[src/rtl/lcd_sequencer.sv]
// rtl/lcd_sequencer.sv - HD44780 4-bit power-up/init and byte-write sequencer driving lcd_transfer
module lcd_sequencer #(
    parameter int unsigned POWERUP_CYCLES = 750000,
    parameter int unsigned T_4MS          = 205000,
    parameter int unsigned T_100US        = 5000,
    parameter int unsigned T_CMD          = 2000,
    parameter int unsigned T_CLR          = 82000,
    parameter int unsigned T_NIB          = 50
) (
    input  logic        CLK,
    input  logic        RST,
    input  logic        wr_valid,
    input  logic        wr_rs,
    input  logic [7:0]  wr_data,
    output logic        wr_ready,
    output logic        init_done,
    output logic        sendCommand,
    output logic [4:0]  command,
    output logic [20:0] commandDelay,
    input  logic        commandDone
);

    typedef enum logic [2:0] {
        PWR_WAIT, INIT_SEND, INIT_WAIT, IDLE, SEND_HI, WAIT_HI, SEND_LO, WAIT_LO
    } state_t;

    localparam logic [20:0] PWR_LAST = 21'(POWERUP_CYCLES - 1);
    localparam logic [20:0] D_4MS    = 21'(T_4MS);
    localparam logic [20:0] D_100US  = 21'(T_100US);
    localparam logic [20:0] D_CMD    = 21'(T_CMD);
    localparam logic [20:0] D_CLR    = 21'(T_CLR);
    localparam logic [20:0] D_NIB    = 21'(T_NIB);
    localparam logic [3:0]  INIT_LAST = 4'd11;

    state_t      state_q, state_d;
    logic [20:0] pwr_cnt_q, pwr_cnt_d;
    logic [3:0]  init_idx_q, init_idx_d;
    logic        byte_rs_q, byte_rs_d;
    logic [7:0]  byte_data_q, byte_data_d;
    logic        send_q, send_d;
    logic [4:0]  cmd_q, cmd_d;
    logic [20:0] delay_q, delay_d;
    logic        init_done_q, init_done_d;

    logic [3:0]  rom_nib;
    logic [20:0] rom_dly;
    logic        lo_is_clear;

    always_comb begin
        rom_nib = 4'h0;
        rom_dly = D_CMD;
        case (init_idx_q)
            4'd0:    begin rom_nib = 4'h3; rom_dly = D_4MS;   end
            4'd1:    begin rom_nib = 4'h3; rom_dly = D_100US; end
            4'd2:    begin rom_nib = 4'h3; rom_dly = D_CMD;   end
            4'd3:    begin rom_nib = 4'h2; rom_dly = D_CMD;   end
            4'd4:    begin rom_nib = 4'h2; rom_dly = D_NIB;   end
            4'd5:    begin rom_nib = 4'h8; rom_dly = D_CMD;   end
            4'd6:    begin rom_nib = 4'h0; rom_dly = D_NIB;   end
            4'd7:    begin rom_nib = 4'hC; rom_dly = D_CMD;   end
            4'd8:    begin rom_nib = 4'h0; rom_dly = D_NIB;   end
            4'd9:    begin rom_nib = 4'h1; rom_dly = D_CLR;   end
            4'd10:   begin rom_nib = 4'h0; rom_dly = D_NIB;   end
            4'd11:   begin rom_nib = 4'h6; rom_dly = D_CMD;   end
            default: begin rom_nib = 4'h0; rom_dly = D_CMD;   end
        endcase
    end

    // Clear (0x01) and return-home (0x02/0x03) instructions need the long delay
    assign lo_is_clear = !byte_rs_q && (byte_data_q[7:2] == 6'd0) && (byte_data_q[1:0] != 2'd0);

    always_ff @(posedge CLK or posedge RST) begin
        if (RST) begin
            state_q     <= PWR_WAIT;
            pwr_cnt_q   <= '0;
            init_idx_q  <= '0;
            byte_rs_q   <= 1'b0;
            byte_data_q <= '0;
            send_q      <= 1'b0;
            cmd_q       <= '0;
            delay_q     <= '0;
            init_done_q <= 1'b0;
        end else begin
            state_q     <= state_d;
            pwr_cnt_q   <= pwr_cnt_d;
            init_idx_q  <= init_idx_d;
            byte_rs_q   <= byte_rs_d;
            byte_data_q <= byte_data_d;
            send_q      <= send_d;
            cmd_q       <= cmd_d;
            delay_q     <= delay_d;
            init_done_q <= init_done_d;
        end
    end

    always_comb begin
        state_d     = state_q;
        pwr_cnt_d   = pwr_cnt_q;
        init_idx_d  = init_idx_q;
        byte_rs_d   = byte_rs_q;
        byte_data_d = byte_data_q;
        case (state_q)
            PWR_WAIT: begin
                if (pwr_cnt_q == PWR_LAST) begin
                    state_d    = INIT_SEND;
                    init_idx_d = 4'd0;
                end else begin
                    pwr_cnt_d = pwr_cnt_q + 21'd1;
                end
            end
            INIT_SEND: state_d = INIT_WAIT;
            INIT_WAIT: begin
                if (commandDone) begin
                    if (init_idx_q == INIT_LAST) begin
                        state_d = IDLE;
                    end else begin
                        init_idx_d = init_idx_q + 4'd1;
                        state_d    = INIT_SEND;
                    end
                end
            end
            IDLE: begin
                if (wr_valid) begin
                    byte_rs_d   = wr_rs;
                    byte_data_d = wr_data;
                    state_d     = SEND_HI;
                end
            end
            SEND_HI: state_d = WAIT_HI;
            WAIT_HI: if (commandDone) state_d = SEND_LO;
            SEND_LO: state_d = WAIT_LO;
            WAIT_LO: if (commandDone) state_d = IDLE;
            default: state_d = PWR_WAIT;
        endcase
    end

    always_comb begin
        send_d      = 1'b0;
        cmd_d       = cmd_q;
        delay_d     = delay_q;
        init_done_d = init_done_q;
        wr_ready    = (state_q == IDLE);
        case (state_q)
            INIT_SEND: begin
                send_d  = 1'b1;
                cmd_d   = {1'b0, rom_nib};
                delay_d = rom_dly;
            end
            INIT_WAIT: if (commandDone && init_idx_q == INIT_LAST) init_done_d = 1'b1;
            SEND_HI: begin
                send_d  = 1'b1;
                cmd_d   = {byte_rs_q, byte_data_q[7:4]};
                delay_d = D_NIB;
            end
            SEND_LO: begin
                send_d  = 1'b1;
                cmd_d   = {byte_rs_q, byte_data_q[3:0]};
                delay_d = lo_is_clear ? D_CLR : D_CMD;
            end
            default: ;
        endcase
    end

    assign sendCommand  = send_q;
    assign command      = cmd_q;
    assign commandDelay = delay_q;
    assign init_done    = init_done_q;

endmodule

[config.mk]
export PLATFORM = ihp-sg13g2
export DESIGN_NAME = lcd_sequencer
export DESIGN_NICKNAME = d
export VERILOG_FILES = /design/src/rtl/lcd_sequencer.sv
export SDC_FILE = /design/constraint.sdc
export NUM_CORES = 1
export LEC_CHECK = 0
export BUFFER_PORTS_ARGS = -buffer_cell sg13g2_buf_2
export CAP_MARGIN = 30
export CORE_MARGIN = 20
export CORE_UTILIZATION = 40
export DETAILED_ROUTE_END_ITERATION = 12
export PLACE_DENSITY = 0.74
export SLEW_MARGIN = 20
export SYNTH_ARGS = -nofsm -noshare
export SYNTH_HDL_FRONTEND = slang
export SYNTH_SLANG_ARGS = --single-unit
[constraint.sdc]
create_clock -name CLK -period 1.2 [get_ports CLK]
set_input_delay 0.06 -clock CLK [delete_from_list [all_inputs] [get_ports CLK]]
set_output_delay 0.06 -clock CLK [all_outputs]
set_load 0.02 [all_outputs]
[ihp-sg13g2_excerpts/config.mk]
# Some lines of ihp-sg13g2/config.mk
# A value set with ?= is a default, which the design's own settings replace.
export DONT_USE_CELLS += \
sg13g2_lgcp_1 \
sg13g2_sighold \
sg13g2_slgcp_1 \
sg13g2_dfrbp_2
export IO_PLACER_V ?= Metal2
export IO_PLACER_H ?= Metal3
export MIN_ROUTING_LAYER    ?= Metal2
export MAX_ROUTING_LAYER    ?= Metal5
[ihp-sg13g2_excerpts/tech.lef]
# Some lines of ihp-sg13g2/lef/sg13g2_tech.lef
LAYER Metal1
  TYPE ROUTING ;
  DIRECTION HORIZONTAL ;
  PITCH 0.42 ;
  WIDTH 0.16 ;
END Metal1
LAYER Metal2
  TYPE ROUTING ;
  DIRECTION VERTICAL ;
  PITCH 0.48 ;
  WIDTH 0.20 ;
END Metal2
LAYER Metal3
  TYPE ROUTING ;
  DIRECTION HORIZONTAL ;
  PITCH 0.42 ;
  WIDTH 0.20 ;
END Metal3
LAYER Metal4
  TYPE ROUTING ;
  DIRECTION VERTICAL ;
  PITCH 0.48 ;
  WIDTH 0.20 ;
END Metal4
LAYER Metal5
  TYPE ROUTING ;
  DIRECTION HORIZONTAL ;
  PITCH 0.42 ;
  WIDTH 0.20 ;
END Metal5
# Some lines of ihp-sg13g2/lef/sg13g2_stdcell.lef
SITE CoreSite
  CLASS CORE ;
  SIZE 0.48 BY 3.78 ;
END CoreSite
[ihp-sg13g2_excerpts/setRC.tcl]
# Some lines of ihp-sg13g2/setRC.tcl
# kohm/um and pF/um, for estimates until the routed wires are extracted.
set_layer_rc -layer Metal2 -resistance 2.53519E-03 -capacitance 1.69121E-04
set_layer_rc -layer Metal3 -resistance 1.54329E-03 -capacitance 1.82832E-04
set_layer_rc -layer Metal4 -resistance 6.31424E-04 -capacitance 1.66454E-04
set_layer_rc -layer Metal5 -resistance 6.84051E-04 -capacitance 8.57431E-05
set_wire_rc -signal -resistance 2.07259E-03 -capacitance 1.73072E-04
set_wire_rc -clock -resistance 2.48603E-03 -capacitance 1.44812E-04
[ihp-sg13g2_excerpts/cells.lib]
/* Excerpt of the cell library that the flow read, with its values unchanged. Cells: for some kinds
   of gate, the type with the most total area after synthesis of the first run. Some cells of the
   worst setup path after synthesis of the first run are included. Delay tables are given for some
   arcs of that path. Of an arc's conditions, only those that set its delay on the path are kept.
   Further tables are examples, with their first few index points only. Other cells, attributes and
   tables are omitted. */
/* ihp-sg13g2/lib/sg13g2_stdcell_typ_1p20V_25C.lib */
library (sg13g2_stdcell_typ_1p20V_25C) {
  delay_model : table_lookup;
  capacitive_load_unit (1,pf);
  leakage_power_unit : "1pW";
  time_unit : "1ns";
  voltage_unit : "1V";
  nom_temperature : 25;
  nom_voltage : 1.2;
  operating_conditions (sg13g2_stdcell_typ_1p20V_25C) {
    process : 1;
    temperature : 25;
    voltage : 1.2;
  }
  lu_table_template (TIMING_DELAY_7x7ds1) {
    variable_1 : input_net_transition;
    variable_2 : total_output_net_capacitance;
  }
  power_lut_template (passive_POWER_7x1ds1) {
    variable_1 : input_transition_time;
  }
  cell (sg13g2_buf_8) {
    area : 23.5872;
    pin (X) {
      direction : "output";
      function : "A";
      timing () {
        related_pin : "A";
        timing_sense : positive_unate;
        timing_type : combinational;
        cell_fall (TIMING_DELAY_7x7ds1) {
          index_1 ("0.0186, 0.0966, 0.174, 0.3294, 0.6408, 1.263, 2.5074");
          index_2 ("0.001, 0.1872, 0.312, 0.5184, 0.864, 1.44, 2.4");
          values ( \
            "0.0630408, 0.128584, 0.164302, 0.222447, 0.319423, 0.480942, 0.749679", \
            "0.100198, 0.166951, 0.202729, 0.260967, 0.357986, 0.519298, 0.787991", \
            "0.124937, 0.193854, 0.229647, 0.287936, 0.384826, 0.546217, 0.814808", \
            "0.160674, 0.234479, 0.270332, 0.328381, 0.425315, 0.58644, 0.855168", \
            "0.209615, 0.292884, 0.329405, 0.386781, 0.483137, 0.643491, 0.912004", \
            "0.270826, 0.368124, 0.405768, 0.465241, 0.5607, 0.720198, 0.98756", \
            "0.347584, 0.465706, 0.509064, 0.569767, 0.666411, 0.82741, 1.09411" \
          );
        }
      }
    }
    pin (A) {
      direction : "input";
      capacitance : 0.00856578;
    }
  }
  cell (sg13g2_dfrbpq_1) {
    area : 48.9888;
    cell_leakage_power : 510.516;
    pin (Q) {
      direction : "output";
      function : "IQ";
    }
    pin (CLK) {
      direction : "input";
      capacitance : 0.00276968;
      internal_power () {
        rise_power (passive_POWER_7x1ds1) {
          index_1 ("0.0186, 0.0966, 0.174");
          values ( \
            "0.0110468, 0.0106605, 0.0106869" \
          );
        }
      }
    }
    pin (D) {
      direction : "input";
      capacitance : 0.00141962;
    }
    pin (RESET_B) {
      direction : "input";
      capacitance : 0.00508666;
    }
    ff (IQ,IQN) {
      clear : "RESET_B'";
      clocked_on : "CLK";
      next_state : "D";
    }
  }
  cell (sg13g2_mux2_1) {
    area : 18.144;
    cell_leakage_power : 246.339;
    pin (X) {
      direction : "output";
      function : "(!S*A0)+(S*A1)";
    }
    pin (A0) {
      direction : "input";
      capacitance : 0.00278055;
    }
    pin (A1) {
      direction : "input";
      capacitance : 0.00288461;
    }
    pin (S) {
      direction : "input";
      capacitance : 0.00505031;
    }
  }
  cell (sg13g2_xnor2_1) {
    area : 14.5152;
    cell_leakage_power : 194.767;
    pin (Y) {
      direction : "output";
      function : "!(A^B)";
      timing () {
        related_pin : "B";
        timing_sense : positive_unate;
        timing_type : combinational;
        when : "A";
        cell_fall (TIMING_DELAY_7x7ds1) {
          index_1 ("0.0186, 0.0966, 0.174, 0.3294, 0.6408, 1.263, 2.5074");
          index_2 ("0.001, 0.0234, 0.039, 0.0648, 0.108, 0.18, 0.3");
          values ( \
            "0.0719399, 0.16319, 0.226812, 0.332832, 0.510714, 0.807499, 1.30246", \
            "0.103958, 0.197621, 0.261463, 0.36738, 0.544958, 0.841922, 1.3369", \
            "0.124748, 0.219568, 0.283388, 0.389361, 0.566959, 0.863857, 1.35867", \
            "0.154555, 0.252014, 0.315671, 0.421833, 0.598694, 0.895938, 1.39053", \
            "0.19492, 0.296388, 0.360298, 0.466335, 0.643191, 0.939194, 1.43381", \
            "0.244924, 0.354675, 0.419307, 0.524735, 0.701758, 0.997893, 1.49123", \
            "0.304219, 0.432399, 0.497355, 0.60497, 0.782212, 1.07803, 1.5721" \
          );
        }
      }
    }
    pin (A) {
      direction : "input";
      capacitance : 0.00562179;
    }
    pin (B) {
      direction : "input";
      capacitance : 0.00508831;
    }
  }
}
=== After elaboration in Yosys (flattened, before gate mapping) ===
Memory sizes are Yosys's and may differ from the RTL's.
Index checks and enable logic that the tools add are counted.

* Flip-flop bits (word level): 65
* Bits in latches: 0
* Bits in writable memories: 0
* Memory bits (read-only): 288
* Input bits: 13
* Output and inout bits: 29
* Memories: 1

* Add/subtract/negate cells: 2
* Multiply operators: 0
* Divide/modulo/power cells: 0
* Order comparisons: 0
* Equality and inequality tests: 15
* Shift-type cells: 0
* Muxes and demuxes: 15
* Bitwise logic cells: 1
* Reduce and logical (&&, ||, !) cells: 15

{| class="wikitable"
|+ Memories
! memory !! depth !! width !! rd ports !! clocked after memory_dff !! wr ports !! line !! text
|-
| (no name shown) || 16 || 18 || 1 || 0 || 0 || 52 || <nowiki>case (init_idx_q)</nowiki>
|}

{| class="wikitable"
|+ Operator list
! operator !! count
|-
| $pmux 21 s3 || 1
|-
| $pmux 3 s8 || 1
|-
| $add 21x1->21 const B || 1
|-
| $eq 21x20->1 const B || 1
|-
| $mux 17 || 1
|-
| $mux 3 || 5
|-
| $pmux 5 s3 || 1
|-
| $eq 3x3->1 const B || 4
|-
| $mux 4 || 3
|-
| $ne 2x2->1 const B || 6
|-
| $pmux 4 s2 || 1
|-
| $eq 3x2->1 const B || 2
|-
| $logic_not 6->1 || 1
|-
| $reduce_and 2->1 || 3
|-
| $reduce_and 5->1 || 1
|-
| $add 4x1->4 const B || 1
|-
| $eq 4x4->1 const B || 1
|-
| $reduce_and 4->1 || 1
|-
| $reduce_bool 2->1 || 2
|-
| $eq 3x1->1 const B || 1
|-
| $logic_and 1x1->1 || 3
|-
| $logic_not 3->1 || 1
|-
| $reduce_bool 3->1 || 1
|-
| $reduce_or 3->1 || 1
|-
| other kinds (4) || 4
|}

=== Logic depth before layout (Yosys ltp) ===
Gate-level depths: netlist of the first run.

* Depth after elaboration: 5
* Mapped depth: 7

=== Worst setup path after synthesis of the first run ===
OpenSTA, ideal clock, no wires.

* Path kind: register to register
* Start point: register state_q[2]
* End point: register pwr_cnt_q[20]
* Library setup time: 0.122 ns
* Arrival: 1.073 ns
* Required time: 1.078 ns
* Path slack: 0.005 ns
* Cell stages (with the launch flop): 7
* Path buffers: 1
* Period minus slack after synthesis: 1.195 ns
* Path through: dfrbpq_1 buf_8 nor3_2 nand3_1 nor4_2 nand3_1 xnor2_1

* Cells in the longest elaborated chain, start to end: 2

{| class="wikitable"
|+ Ends and longest elaborated chain
! what !! line !! text
|-
| from (decl) || 35 || <nowiki>state_t state_q, state_d;</nowiki>
|-
| from (signal assigned) || 84 || <nowiki>state_q <= state_d;</nowiki>
|-
| $logic_not 3->1 || 102 || <nowiki>case (state_q)</nowiki>
|-
| $reduce_and 2->1 (no source line) || -- ||
|-
| to (signal assigned) || 85 || <nowiki>pwr_cnt_q <= pwr_cnt_d;</nowiki>
|-
| to (decl) || 36 || <nowiki>logic [20:0] pwr_cnt_q, pwr_cnt_d;</nowiki>
|}

Every way passes these cells.
A chain may end at the register's enable or synchronous reset.

=== Final worst setup path of the first run ===
* Start point: register pwr_cnt_q[2]
* End point: register pwr_cnt_q[20]

* Cells in the longest elaborated chain, start to end: 3
* Elaborated cells on any way between the ends: 4
* Those cells by class: add/sub (1); eq/ne (1); bitwise (1); reduce/logical (1)

{| class="wikitable"
|+ Ends and longest elaborated chain
! what
|-
| branches (longest 3 deep; another with $add 21x1->21)
|}

Parallel ways; which one is timed is not known.

=== Use of the excerpt's cells after synthesis of the first run ===
{| class="wikitable"
|+ Cells by type
! library cell !! count !! area (um2)
|-
| dfrbpq_1 || 55 || 2,694.4
|-
| mux2_1 || 15 || 272.2
|-
| xnor2_1 || 17 || 246.8
|-
| buf_8 || 1 || 23.6
|-
| other types (25) || 192 || 1,730.5
|-
| all cells || 280 || 4,967.4
|}

=== Slew, load and delay along the worst setup path after synthesis of the first run ===
OpenSTA, ideal clock, no wires.

* Path kind: register to register
* Clock arrival at the launching flip-flop: 0.0000 ns

{| class="wikitable"
|+ Arcs
! library cell !! arc !! edges !! input slew (ns) !! fanout !! output load (pF) !! arc delay (ns) !! arrival at the output (ns)
|-
| dfrbpq_1 || CLK -> Q || rise -> fall || 0.0000 || 1 || 0.0084 || 0.1635 || 0.1635
|-
| buf_8 || A -> X || fall -> fall || 0.0358 || 6 || 0.0197 || 0.0778 || 0.2413
|-
| nor3_2 || A -> Y || fall -> rise || 0.0236 || 8 || 0.0243 || 0.1757 || 0.4170
|-
| nand3_1 || C -> Y || rise -> fall || 0.1859 || 5 || 0.0178 || 0.2160 || 0.6330
|-
| nor4_2 || A -> Y || fall -> rise || 0.1766 || 3 || 0.0114 || 0.2170 || 0.8500
|-
| nand3_1 || C -> Y || rise -> fall || 0.1668 || 1 || 0.0051 || 0.1254 || 0.9754
|-
| xnor2_1 || B -> Y || fall -> fall || 0.0772 || 1 || 0.0014 || 0.0978 || 1.0732
|}

* Arrival: 1.0732 ns
* Required time: 1.0778 ns
* Path slack: 0.0046 ns

==> summary.md, run 1 <==
| Metric | Value |
|---|---|
| Run status | `finished with violations` |
| Failing checks | `setup timing` |
| Syn. warnings | `1` |
| Final Non-Filler Cells | `366` |
| Final WL | `8.98 mm` |
| Min-delay src | `wr_rs` |
| # diodes | `0` |
| Worst-case clock skew | `0.00870 ns` |
| Startpoint Class | `flop` |
| Port bufs | `34` |
| Placement Setup Slack | `-0.0375 ns` |
| Routed WL per cell | `around 25 um` |
| Fmax | `between 800 and 900 MHz` |
| Vias/cell | `between 6 and 7` |
| Ports | `42` |
| Worst R2R End | `pwr_cnt_q[20]$_DFFE_PP0P_` |
| Worst-skew pair later-pin latency | `0.24 ns` |
| Worst endpoint data arrival time | `~1.3 ns` |
| Comb pwr share | `between 30% and 40%` |
| Pin count of the biggest net entering global routing | `9` |
| 1st-iter DRT viols | `170` |
| Fill cells | `approximately 700` |
| DIE AREA | `between 20,000 and 25,000 um2` |
| Vias | `2,218` |
| Die H | `around 150 um` |
| Max-Cap Viols | `0` |
| Reg2reg path depth | `6` |
| Reg area | `approximately 2700 um2` |
| Reg2reg setup slack | `-0.01 ns` |
| Initial core utilization | `approximately 42%` |
| Syn-to-layout area delta | `17.4%` |
| Total power draw | `6.34 mW` |
| Yosys top cell area share | `54.2%` |
| Post-synthesis cell count | `280` |
| Int Power | `4.47 mW` |
| Worst-Margin Slew | `~0.28 ns` |
| Core Footprint | `about 12,000 um2` |
| Cell Count Post-Placement | `338` |
| Share of cells above drive strength 1 | `between 10% and 20%` |
| Peak VDD IR | `between 9000 and 10,000 uV` |
| Worst-path maximum fanout | `3` |
| Antenna violations before repair | `0` |
| Maximum clock path buffer count | `2` |
| H-tree levels | `3` |
| Hold path depth | `2` |
| First-pass GRT wire length | `between 10 and 15 mm` |
| Synth Flop Type | `dfrbpq_1` |
| Clk sink count | `55` |
| # setup viols final | `1` |
| GRT overflow | `0` |
| Post-synthesis register bit count | `55` |
| DR pass1 iterations | `4` |
| TritonCTS Buffers | `9` |
| Final Cycle Share | `101%` |
| Average size of a mapped cell | `17.7 um2` |
| Final Wtd Congestion | `around 0.52` |
| Number of remaining DRC errors | `0` |
| Worst slew margin relative to its limit | `around nine tenths` |
| Post-layout min period | `1.21 ns` |
| HP Class | `input pin to flop` |
| Antenna-violating nets left | `0` |
| Taps Inserted | `0` |
| Max-fanout violation count | `0` |
| Die span in x | `between 150 and 200 um` |
| Netlist cell types | `29` |
| Final nets | `between 300 and 400` |
| Vias in the first global route | `between 2,000 and 2,500` |
| Psw | `between 1.5 and 2 mW` |
| Hold path endpoint | `byte_rs_q$_DFFE_PP0P_` |
| Post-Syn Area | `a little under 5000 um2` |
| Fin. max-slew vios | `0` |
| Critical path required time | `around 1.3 ns` |
| TritonCTS clock tree | `built` |
| GRT Total Usage | `5.15%` |
| Final Worst Setup Slack | `-0.0115 ns` |
| Final Hold Fails | `0` |
| Clock Pin Slew Worst Setup and Hold Paths | `0.05 ns` |
| CP endpoint kind | `flop` |
| Pwr dens | `around 1100 nW/um2` |
| Area leader, netlist | `dfrbpq_1` |
| Clk root buf | `buf_4` |
| Leakage | `about 400 nW` |
| Top cells by area, synth | `dfrbpq_1 (54%), mux2_1 (5.5%), xnor2_1 (5.0%)` |
| Worst r2r src | `pwr_cnt_q[2]$_DFFE_PP0P_` |
| Area of the multi-input gates | `1990 um2` |
| Clock power frac | `10.3%` |
| Hpwl dp | `6.87 mm` |
| FP Rows | `28` |
| RSZ-0062 raised after global routing | `yes` |
| CP Class | `flop to flop` |
| Seq pwr share | `roughly 56%` |
| Sw Ratio | `a little under 30%` |
| Register area share after synthesis | `between 50% and 60%` |
==> cells in the final DEF (no fill, tap or decap), drive strengths merged <==
cell type,Yosys,final
buf,23,95
dfrbpq,55,55
o21ai,22,22
nand2,21,21
inv,17,18
xnor2,17,17
nand3,15,15
mux2,15,15
nor2,15,15
a21oi,13,13
a22oi,11,11
nor3,10,10
nand4,7,7
and2,7,7
tielo,1,7
dlygate4sd3,0,7
nor4,6,6
a21o,5,5
xor2,5,5
nand2b,4,4
and4,3,3
or3,3,3
a221oi,2,2
nor2b,2,2
nand3b,1,1
==> critical path, cell delays in order (launching register included) <==
cell,delay (ns)
dfrbpq_2,0.21
and4_1,0.19
nand4_1,0.15
buf_1,0.11
nor4_2,0.20
nand3_1,0.13
xnor2_1,0.11
==> power groups by stage <==
stage	clock (mW)	sequential, mW	combinational [mW]
after floorplan	0	3.63	1.37
after global placement	0	3.59	2.04
after detailed placement	0	3.61	2.07
after CTS	0.672	3.58	2.08
after global routing	0.734	3.63	2.31
final	0.652	3.57	2.11
==> routing by layer <==
metal	track usage, %	vias to the layer above	routed length (um)
Metal1	-	1175	-
Metal2	12.5	1005	4680
Metal3	8.54	38	4110
Metal4	0	0	188
Metal5	0	-	0
==> metrics by stage <==
| step | hold slack (ns) | setup TNS [ns] | util, % | area [um2] |
|---|---|---|---|---|
| after floorplan | 0.189 | 0 | - | 5010 |
| after global placement | 0.249 | 0 | 46.5 | 5460 |
| after detailed placement | 0.250 | -0.0575 | 46.5 | 5460 |
| after CTS | 0.000336 | -0.0175 | 48.1 | 5640 |
| after global routing | 0.00935 | -0.189 | 49.7 | 5830 |
| final | 0.0240 | -0.0115 | 49.7 | 5830 |
==> registers in the layout, summed over array words and instances (netlist names) <==
signal / count
byte_data_q: 8
byte_rs_q: 1
command: 5
commandDelay: 11
init_done: 1
init_idx_q: 4
pwr_cnt_q: 21
sendCommand: 1
state_q: 3
==> cell families after synthesis <==
family | after synthesis | synth area share, %
other | 1 | 0.146
XOR/XNOR | 22 | 6.43
buffers and inverters | 40 | 5.73
flip-flops | 55 | 54.2
AO/OA/AOI/OAI | 53 | 10.7
AND/OR/NAND/NOR | 94 | 17.3
multiplexers | 15 | 5.48
==> cell usage after synthesis, types with 2 or more instances <==
cell type   n
dfrbpq_1   55
o21ai_1    22
nand2_1    21
buf_1      20
inv_1      17
xnor2_1    17
mux2_1     15
nand3_1    15
nor2_1     15
a21oi_1    13
a22oi_1    11
nor3_1      9
and2_1      7
nand4_1     7
a21o_1      5
nor4_1      5
xor2_1      5
nand2b_1    4
and4_1      3
or3_1       3
a221oi_1    2
nor2b_1     2
==> how the worst max path moves through the flow <==
stage	startpoint	slack (ns)	to	cells after the start
after global placement	pwr_cnt_q[14]$_DFFE_PP0P_	0.06	pwr_cnt_q[3]$_DFFE_PP0P_	7
after CTS	pwr_cnt_q[2]$_DFFE_PP0P_	-0.01	pwr_cnt_q[17]$_DFFE_PP0P_	6
final	pwr_cnt_q[2]$_DFFE_PP0P_	-0.01	pwr_cnt_q[20]$_DFFE_PP0P_	6
after detailed placement	pwr_cnt_q[9]$_DFFE_PP0P_	-0.04	pwr_cnt_q[14]$_DFFE_PP0P_	6
after global routing	pwr_cnt_q[2]$_DFFE_PP0P_	-0.09	pwr_cnt_q[20]$_DFFE_PP0P_	6
after floorplan	state_q[2]$_DFFE_PP0P_	0.005	pwr_cnt_q[20]$_DFFE_PP0P_	6
==> cell type report <==
| cell class | instances | share of cell area [%] |
|---|---|---|
| tie cells | 7 | 0.871 |
| repair buffers | 93 | 14.7 |
| flip-flops and latches | 55 | 46.3 |
| multi-input cells | 184 | 34.2 |
| inverters | 17 | 1.62 |
| clock inverters | 1 | 0.0933 |
| clock buffers | 9 | 2.24 |
==> timing repair <==
item,4_1_cts,5_1_grt
resized for setup,1,8
pin swaps,2,7
hold buffers,2,5
setup buffers,1,10
setup endpoints to repair,3,28
endpoints found under the hold margin,2,5
(Power assumes the default switching activity.)
==> inputs of run 2 (changes only) <==
Settings changed: CELL_PAD_IN_SITES_DETAIL_PLACEMENT set to 1, CELL_PAD_IN_SITES_GLOBAL_PLACEMENT set to 1, PLACE_DENSITY 0.74 to 0.86.
==> run 2 against run 1 <==
- the run now ends clean
- critical endpoint is now pwr_cnt_q[3]$_DFFE_PP0P_
- utilization is 0.31 points higher
- design area increased by 0.62%
- hold slack got worse by 0.0049 ns
- critical path type unchanged
- via count is 3.4% higher
- fmax rose by 2.1%
- global-route usage increased by 0.86 points
- largest cell class unchanged
==> summary.md, run 2 (synthesis gave the netlist of run 1 again) <==
| Metric | Value |
|---|---|
| Initial core utilization | `42.3% (unchanged)` |
| GRT overflow | `0 (unchanged)` |
| Min-delay src | `wr_data[1]` |
| # diodes | `0 (unchanged)` |
| Most common cell after layout, fill and taps aside | `dfrbpq_1` |
| Dpl cell area | `5550 um2 (+1.6%)` |
| Post-layout min period | `1.19 ns (-0.0247 ns)` |
| HP Class | `input pin to flop` |
| Comb pwr share | `34.5% (+1.2 points)` |
| Worst-case clock skew | `0.00776 ns (-0.000943 ns)` |
| Worst slew margin relative to its limit | `90.2% (+1.5 points)` |
| Seq pwr share | `55.5% (-0.9 points)` |
| Die H | `151 um (unchanged)` |
| Startpoint Class | `flop` |
| DIE AREA | `22,900 um2 (unchanged)` |
| Max-Cap Viols | `0 (unchanged)` |
| Pwr dens | `1100 nW/um2 (+1.6%)` |
| Most frequent cells in the layout | `dfrbpq_1 (51), buf_2 (43), buf_1 (41)` |
| First-pass GRT wire length | `15.8 mm (+15%)` |
| CP endpoint kind | `flop` |
| Peak VDD IR | `9880 uV (+9.4%)` |
| Pin count of the biggest net entering global routing | `9 (unchanged)` |
| Clk root buf | `buf_4` |
| TritonCTS clock tree | `built` |
| Reg2reg setup slack | `0.01 ns (+0.02 ns)` |
| Worst endpoint data arrival time | `1.29 ns (-0.05 ns)` |
| Cell area after layout | `5870 um2 (+0.62%)` |
| Hold path endpoint | `byte_data_q[1]$_DFFE_PP0P_` |
| Max-fanout violation count | `0 (unchanged)` |
| Psw | `1.93 mW (+3.5%)` |
| Taps Inserted | `0 (unchanged)` |
| H-tree levels | `3 (unchanged)` |
| Worst-Margin Slew | `0.245 ns (-0.0376 ns)` |
| CP Class | `flop to flop` |
| Vias | `2,294 (+3.4%)` |
| Worst-path maximum fanout | `7 (+4)` |
| Largest register FFs | `21 (unchanged)` |
| Maximum clock path buffer count | `2 (unchanged)` |
| Port bufs | `34 (unchanged)` |
| Fmax | `843 MHz (+2.1%)` |
| Final Cycle Share | `98.9% (-2.1 points)` |
| TritonCTS Buffers | `9 (unchanged)` |
| Vias/cell | `6.25 (+3.1%)` |
| # setup viols final | `0 (-1)` |
| Final Hold Fails | `0 (unchanged)` |
| Critical path required time | `1.30 ns (-0.02 ns)` |
| Hold path depth | `2 (unchanged)` |
| Clock Pin Slew Worst Setup and Hold Paths | `0.05 ns (about the same)` |
| Most flops, register | `pwr_cnt_q` |
| RSZ-0062 raised after global routing | `yes` |
| Final Wtd Congestion | `0.514 (-0.96%)` |
| Routed WL per cell | `27.6 um (+13%)` |
| Leakage | `359 nW (-9.2%)` |
| Antenna-violating nets left | `0 (unchanged)` |
| Int Power | `4.55 mW (+1.7%)` |
| GRT Total Usage | `6.01% (+0.86 points)` |
| Clk sink count | `55 (unchanged)` |
| Final WL | `10.1 mm (+13%)` |
| Share of cells above drive strength 1 | `19.3% (+1.9 points)` |
| Critical Path Source | `pwr_cnt_q[2]$_DFFE_PP0P_` |
| Hpwl dp | `7.84 mm (+14%)` |
| FP Rows | `28 (unchanged)` |
| Total power draw | `6.48 mW (+2.2%)` |
| Die span in x | `151 um (unchanged)` |
| Ports | `42 (unchanged)` |
| Run status | `finished clean` |
| Number of remaining DRC errors | `0 (unchanged)` |
| Final nets | `381 (+0.26%)` |
| Antenna violations before repair | `0 (unchanged)` |
| Fin. max-slew vios | `0 (unchanged)` |
| Worst r2r src | `pwr_cnt_q[2]$_DFFE_PP0P_` |
| Vias in the first global route | `2,456 (+11%)` |
| 1st-iter DRT viols | `162 (-4.7%)` |
| Clock power frac | `10.0% (-0.3 points)` |
| Worst R2R End | `pwr_cnt_q[3]$_DFFE_PP0P_` |
| Sw Ratio | `29.8% (+0.36 points)` |
| Worst-skew pair later-pin latency | `0.24 ns (about the same)` |
| Syn-to-layout area delta | `18.1%` |
| DR pass1 iterations | `4 (unchanged)` |
| Core Footprint | `11,700 um2 (unchanged)` |
| Reg2reg path depth | `7 (+1)` |
run 2: changes by cell type in the layout (fill, tap and decap cells not counted), moves of 2 or more:
cell / change
buf_2: +3
buf_4: -2
nand2b_1: -2
nand2b_2: +2
run 2: worst max-delay path by stage:
stage                                 to  slack [ns]
2_1_floorplan  pwr_cnt_q[20]$_DFFE_PP0P_       0.005
3_3_place_gp   pwr_cnt_q[14]$_DFFE_PP0P_        0.06
3_5_place_dp   pwr_cnt_q[13]$_DFFE_PP0P_       -0.03
4_1_cts        pwr_cnt_q[10]$_DFFE_PP0P_        0.01
5_1_grt         pwr_cnt_q[3]$_DFFE_PP0P_       -0.05
6_report        pwr_cnt_q[3]$_DFFE_PP0P_        0.01
run 2: what timing repair did:
action,in CTS,in global routing
gates resized for setup,0,19
endpoints found under the setup margin,11,39
pin swaps,1,3
setup buffers,2,0
hold endpoints to repair,0,6
hold buffers,0,6
gates cloned,0,0
run 2: through the flow:
step	cells	setup WS (ns)	hold WS, ns	util, %	TNS, ns
6_report	367	0.0131	0.0190	50.0	0
5_1_grt	367	-0.0464	0.00163	50.0	-0.233
4_1_cts	361	0.0138	0.00195	48.6	0
3_5_place_dp	349	-0.0263	0.254	47.3	-0.0813
3_3_place_gp	349	0.0647	0.252	47.3	0
2_1_floorplan	286	0.00458	0.189	-	0
run 2: final cells by class:
| class | instances | area (um2) |
|---|---|---|
| clock inverter | 1 | 5.44 |
| fill | 807 | 5870 |
| clock buffer | 9 | 131 |
| tie | 7 | 50.8 |
| sequential | 55 | 2700 |
| timing repair buffer | 94 | 862 |
| inverter | 17 | 94.3 |
| multi-input combinational | 184 | 2020 |
run 2: per-layer routing:
layer	track usage [%]	routed length, um	share of wire [%]	vias to the layer above
Metal4	0.0790	144	1.4	2
Metal5	0	7	0.069	-
Metal1	-	-	-	1178
Metal2	15.6	5610	55	1070
Metal3	9.18	4370	43	44
run 2: critical path, cell delays in order (launching register included):
cell	delay, ns
dfrbpq_1	0.20
and4_2	0.22
and2_1	0.14
nand4_1	0.11
buf_2	0.12
buf_4	0.10
nand4_1	0.07
xnor2_1	0.10
run 2: power by group through the flow:
stage | clock, mW | sequential, mW | combinational [mW]
after floorplan | 0 | 3.63 | 1.37
after global placement | 0 | 3.59 | 2.09
after detailed placement | 0 | 3.62 | 2.18
after CTS | 0.669 | 3.59 | 2.19
after global routing | 0.735 | 3.65 | 2.46
final | 0.648 | 3.60 | 2.23
==> inputs of run 3 (changes only) <==
Settings changed: CORE_UTILIZATION 40 to 42, CTS_CLUSTER_DIAMETER set to 200, PLACE_DENSITY 0.86 to 0.89, REMOVE_ABC_BUFFERS set to 1.
==> run 3 against run 2 <==
- the run now ends with setup timing unresolved
- clock power rose by 3%
- utilization rose by 2.7 points
- setup slack got worse by 0.028 ns
- sequential share of layout area decreased by 1.3 points
- hold slack worse by 0.0024 ns
- fmax is 2.3% lower
- clock skew about the same
- final cell count up 5.2%
- critical path type unchanged
- largest cell class unchanged
==> summary.md, run 3 (synthesis gave the netlist of run 1 again) <==
| Metric | Value |
|---|---|
| Antenna violations before repair | `0 (unchanged)` |
| Fmax | `823 MHz (-2.3%)` |
| Final Cycle Share | `101% (+2.3 points)` |
| Reg area | `2710 um2 (+0.20%)` |
| Hold slack | `0.0166 ns (-0.00241 ns)` |
| Share of cells above drive strength 1 | `18.7% (-0.69 points)` |
| First-pass GRT wire length | `15.4 mm (-2.5%)` |
| Die H | `149 um (-1.8%)` |
| Largest register FFs | `21 (unchanged)` |
| Peak VDD IR | `7020 uV (-29%)` |
| # setup viols final | `1 (+1)` |
| CP endpoint kind | `flop` |
| Final Util | `52.7% (+2.7 points)` |
| Max-fanout violation count | `0 (unchanged)` |
| Pin count of the biggest net entering global routing | `9 (unchanged)` |
| FP Rows | `28 (unchanged)` |
| TritonCTS clock tree | `built` |
| Total power draw | `6.50 mW (+0.36%)` |
| Final WL | `10.6 mm (+4.3%)` |
| Final Wtd Congestion | `0.503 (-2.1%)` |
| Most common cell after layout, fill and taps aside | `buf_1` |
| Worst endpoint data arrival time | `1.33 ns (+0.04 ns)` |
| Most frequent cells in the layout | `buf_1 (58), dfrbpq_1 (48), buf_2 (41)` |
| Initial core utilization | `43.3% (+0.94 points)` |
| Vias in the first global route | `2,369 (-3.5%)` |
| Die span in x | `149 um (-1.8%)` |
| Vias | `2,330 (+1.6%)` |
| Startpoint Class | `flop` |
| Worst slew margin relative to its limit | `90.6% (+0.40 points)` |
| Pwr dens | `1080 nW/um2 (-2.6%)` |
| Critical path required time | `1.32 ns (+0.02 ns)` |
| Most flops, register | `pwr_cnt_q` |
| Number of remaining DRC errors | `0 (unchanged)` |
| DR pass1 iterations | `4 (unchanged)` |
| GRT overflow | `0 (unchanged)` |
| Placement Setup Slack | `-0.0502 ns (-0.0239 ns)` |
| Fin. max-slew vios | `0 (unchanged)` |
| Syn-to-layout area delta | `21.7%` |
| Final Worst Setup Slack | `-0.0150 ns (-0.0282 ns)` |
| Taps Inserted | `0 (unchanged)` |
| Core Footprint | `11,500 um2 (-2.2%)` |
| Failing checks | `setup timing` |
| Hpwl dp | `7.72 mm (-1.4%)` |
| CP Cell Sequence | `and4_1, nand4_1, buf_2, buf_1, nor2_2, nand3_1, xnor2_1` |
| Leakage | `338 nW (-6.1%)` |
| Run status | `finished with violations` |
| Antenna-violating nets left | `0 (unchanged)` |
| HP Class | `input pin to flop` |
| DIE AREA | `22,100 um2 (-3.5%)` |
| Post-layout min period | `1.22 ns (+0.0282 ns)` |
| Worst path slowest cell | `dfrbpq_2` |
| H-tree levels | `3 (unchanged)` |
| Top Family by Delay on Critical Path | `simple AND/OR/NAND/NOR gates` |
| Worst-Margin Slew | `0.235 ns (-0.0101 ns)` |
| Fill cells | `761 (-5.7%)` |
| Maximum clock path buffer count | `2 (unchanged)` |
| Routed WL per cell | `27.4 um (-0.79%)` |
| Worst-path maximum fanout | `3 (-4)` |
| Worst-skew pair later-pin latency | `0.24 ns (about the same)` |
| Worst-case clock skew | `0.00751 ns (-0.000255 ns)` |
| TritonCTS Buffers | `9 (unchanged)` |
| GRT Total Usage | `6.27% (+0.26 points)` |
| Clock Pin Slew Worst Setup and Hold Paths | `0.05 ns (about the same)` |
| Vias/cell | `6.04 (-3.4%)` |
| Slowest Stage Delay on Critical Path | `0.20 ns (-0.02 ns)` |
| Area of the multi-input gates | `2020 um2 (about the same)` |
| # diodes | `0 (unchanged)` |
| CP Class | `flop to flop` |
| Clk root buf | `buf_4` |
| Clk sink count | `55 (unchanged)` |
| RSZ-0062 raised after global routing | `yes` |
| Ports | `42 (unchanged)` |
| Max-Cap Viols | `0 (unchanged)` |
| Buf/Inv on CP | `2 (unchanged)` |
| Final Hold Fails | `0 (unchanged)` |
| Port bufs | `34 (unchanged)` |
| Final nets | `400 (+5.0%)` |
| 1st-iter DRT viols | `129 (-20%)` |
## run 3: cell count changes in the layout (fill, tap and decap cells not counted), sizes merged
cell / delta
dlygate4sd3: +2
buf: +17
## run 3: final timing paths
kind                                      startpoint                           to  slack [ns]  depth (start not counted)
max                        pwr_cnt_q[10]$_DFFE_PP0P_    pwr_cnt_q[14]$_DFFE_PP0P_       -0.02                          7
min                                       wr_data[7]   byte_data_q[7]$_DFFE_PP0P_        0.02                          2
max reg2reg                pwr_cnt_q[10]$_DFFE_PP0P_    pwr_cnt_q[14]$_DFFE_PP0P_       -0.02                          7
min reg2reg                   command[0]$_DFFE_PP0P_       command[0]$_DFFE_PP0P_        0.29                          2
max in group asynchronous                        RST  commandDelay[6]$_DFFE_PP0P_        0.63                          4
min in group asynchronous                        RST    pwr_cnt_q[15]$_DFFE_PP0P_        0.22                          2
## run 3: power breakdown
part	internal, mW	total, mW	switching [mW]
clock network	0.279	0.666	0.386
logic	0.969	2.22	1.25
registers	3.30	3.61	0.316
total	4.55	6.50	1.95
## run 3: area by class of cell
cell class / count / share of cell area [%]
clock buffer: 9 / 2.16
clock inverter: 1 / 0.0900
tie: 7 / 0.840
timing repair buffer: 113 / 17.2
inverter: 17 / 1.53
sequential: 55 / 44.8
multi-input combinational: 184 / 33.4
## run 3: worst register-to-register path, delay by kind of cell (launching register included)
family                    cells  stage delay (ns)
xor gates and xnor gates      1             0.13
buffers and inverters         2             0.21
DFF                           1             0.20
and+or+nand+nor               4             0.57
## run 3: what timing repair did
action,CTS,global route
pin swaps,3,12
endpoints found under the setup margin,7,28
setup buffers,3,16
hold endpoints to repair,2,6
gates resized for setup,2,17
hold buffers,2,6
## run 3: per-stage QoR
stage               TNS [ns]  cell area, um2  std cells
global route          -0.514            6050        386
finish               -0.0150            6050        386
global placement           0            5570        349
floorplan              -2.61            4820        263
detailed placement    -0.121            5570        349
CTS                        0            5760        364
## run 3: layer usage
metal   global-route usage [%]  routed length [um]  part of all wire (%)  up-vias
Metal1                       -                   -                     -     1212
Metal2                    16.2                6120                    58     1075
Metal3                    9.69                4220                    40       41
Metal4                       0                 225                   2.1        2
Metal5                       0                   2                 0.019        -
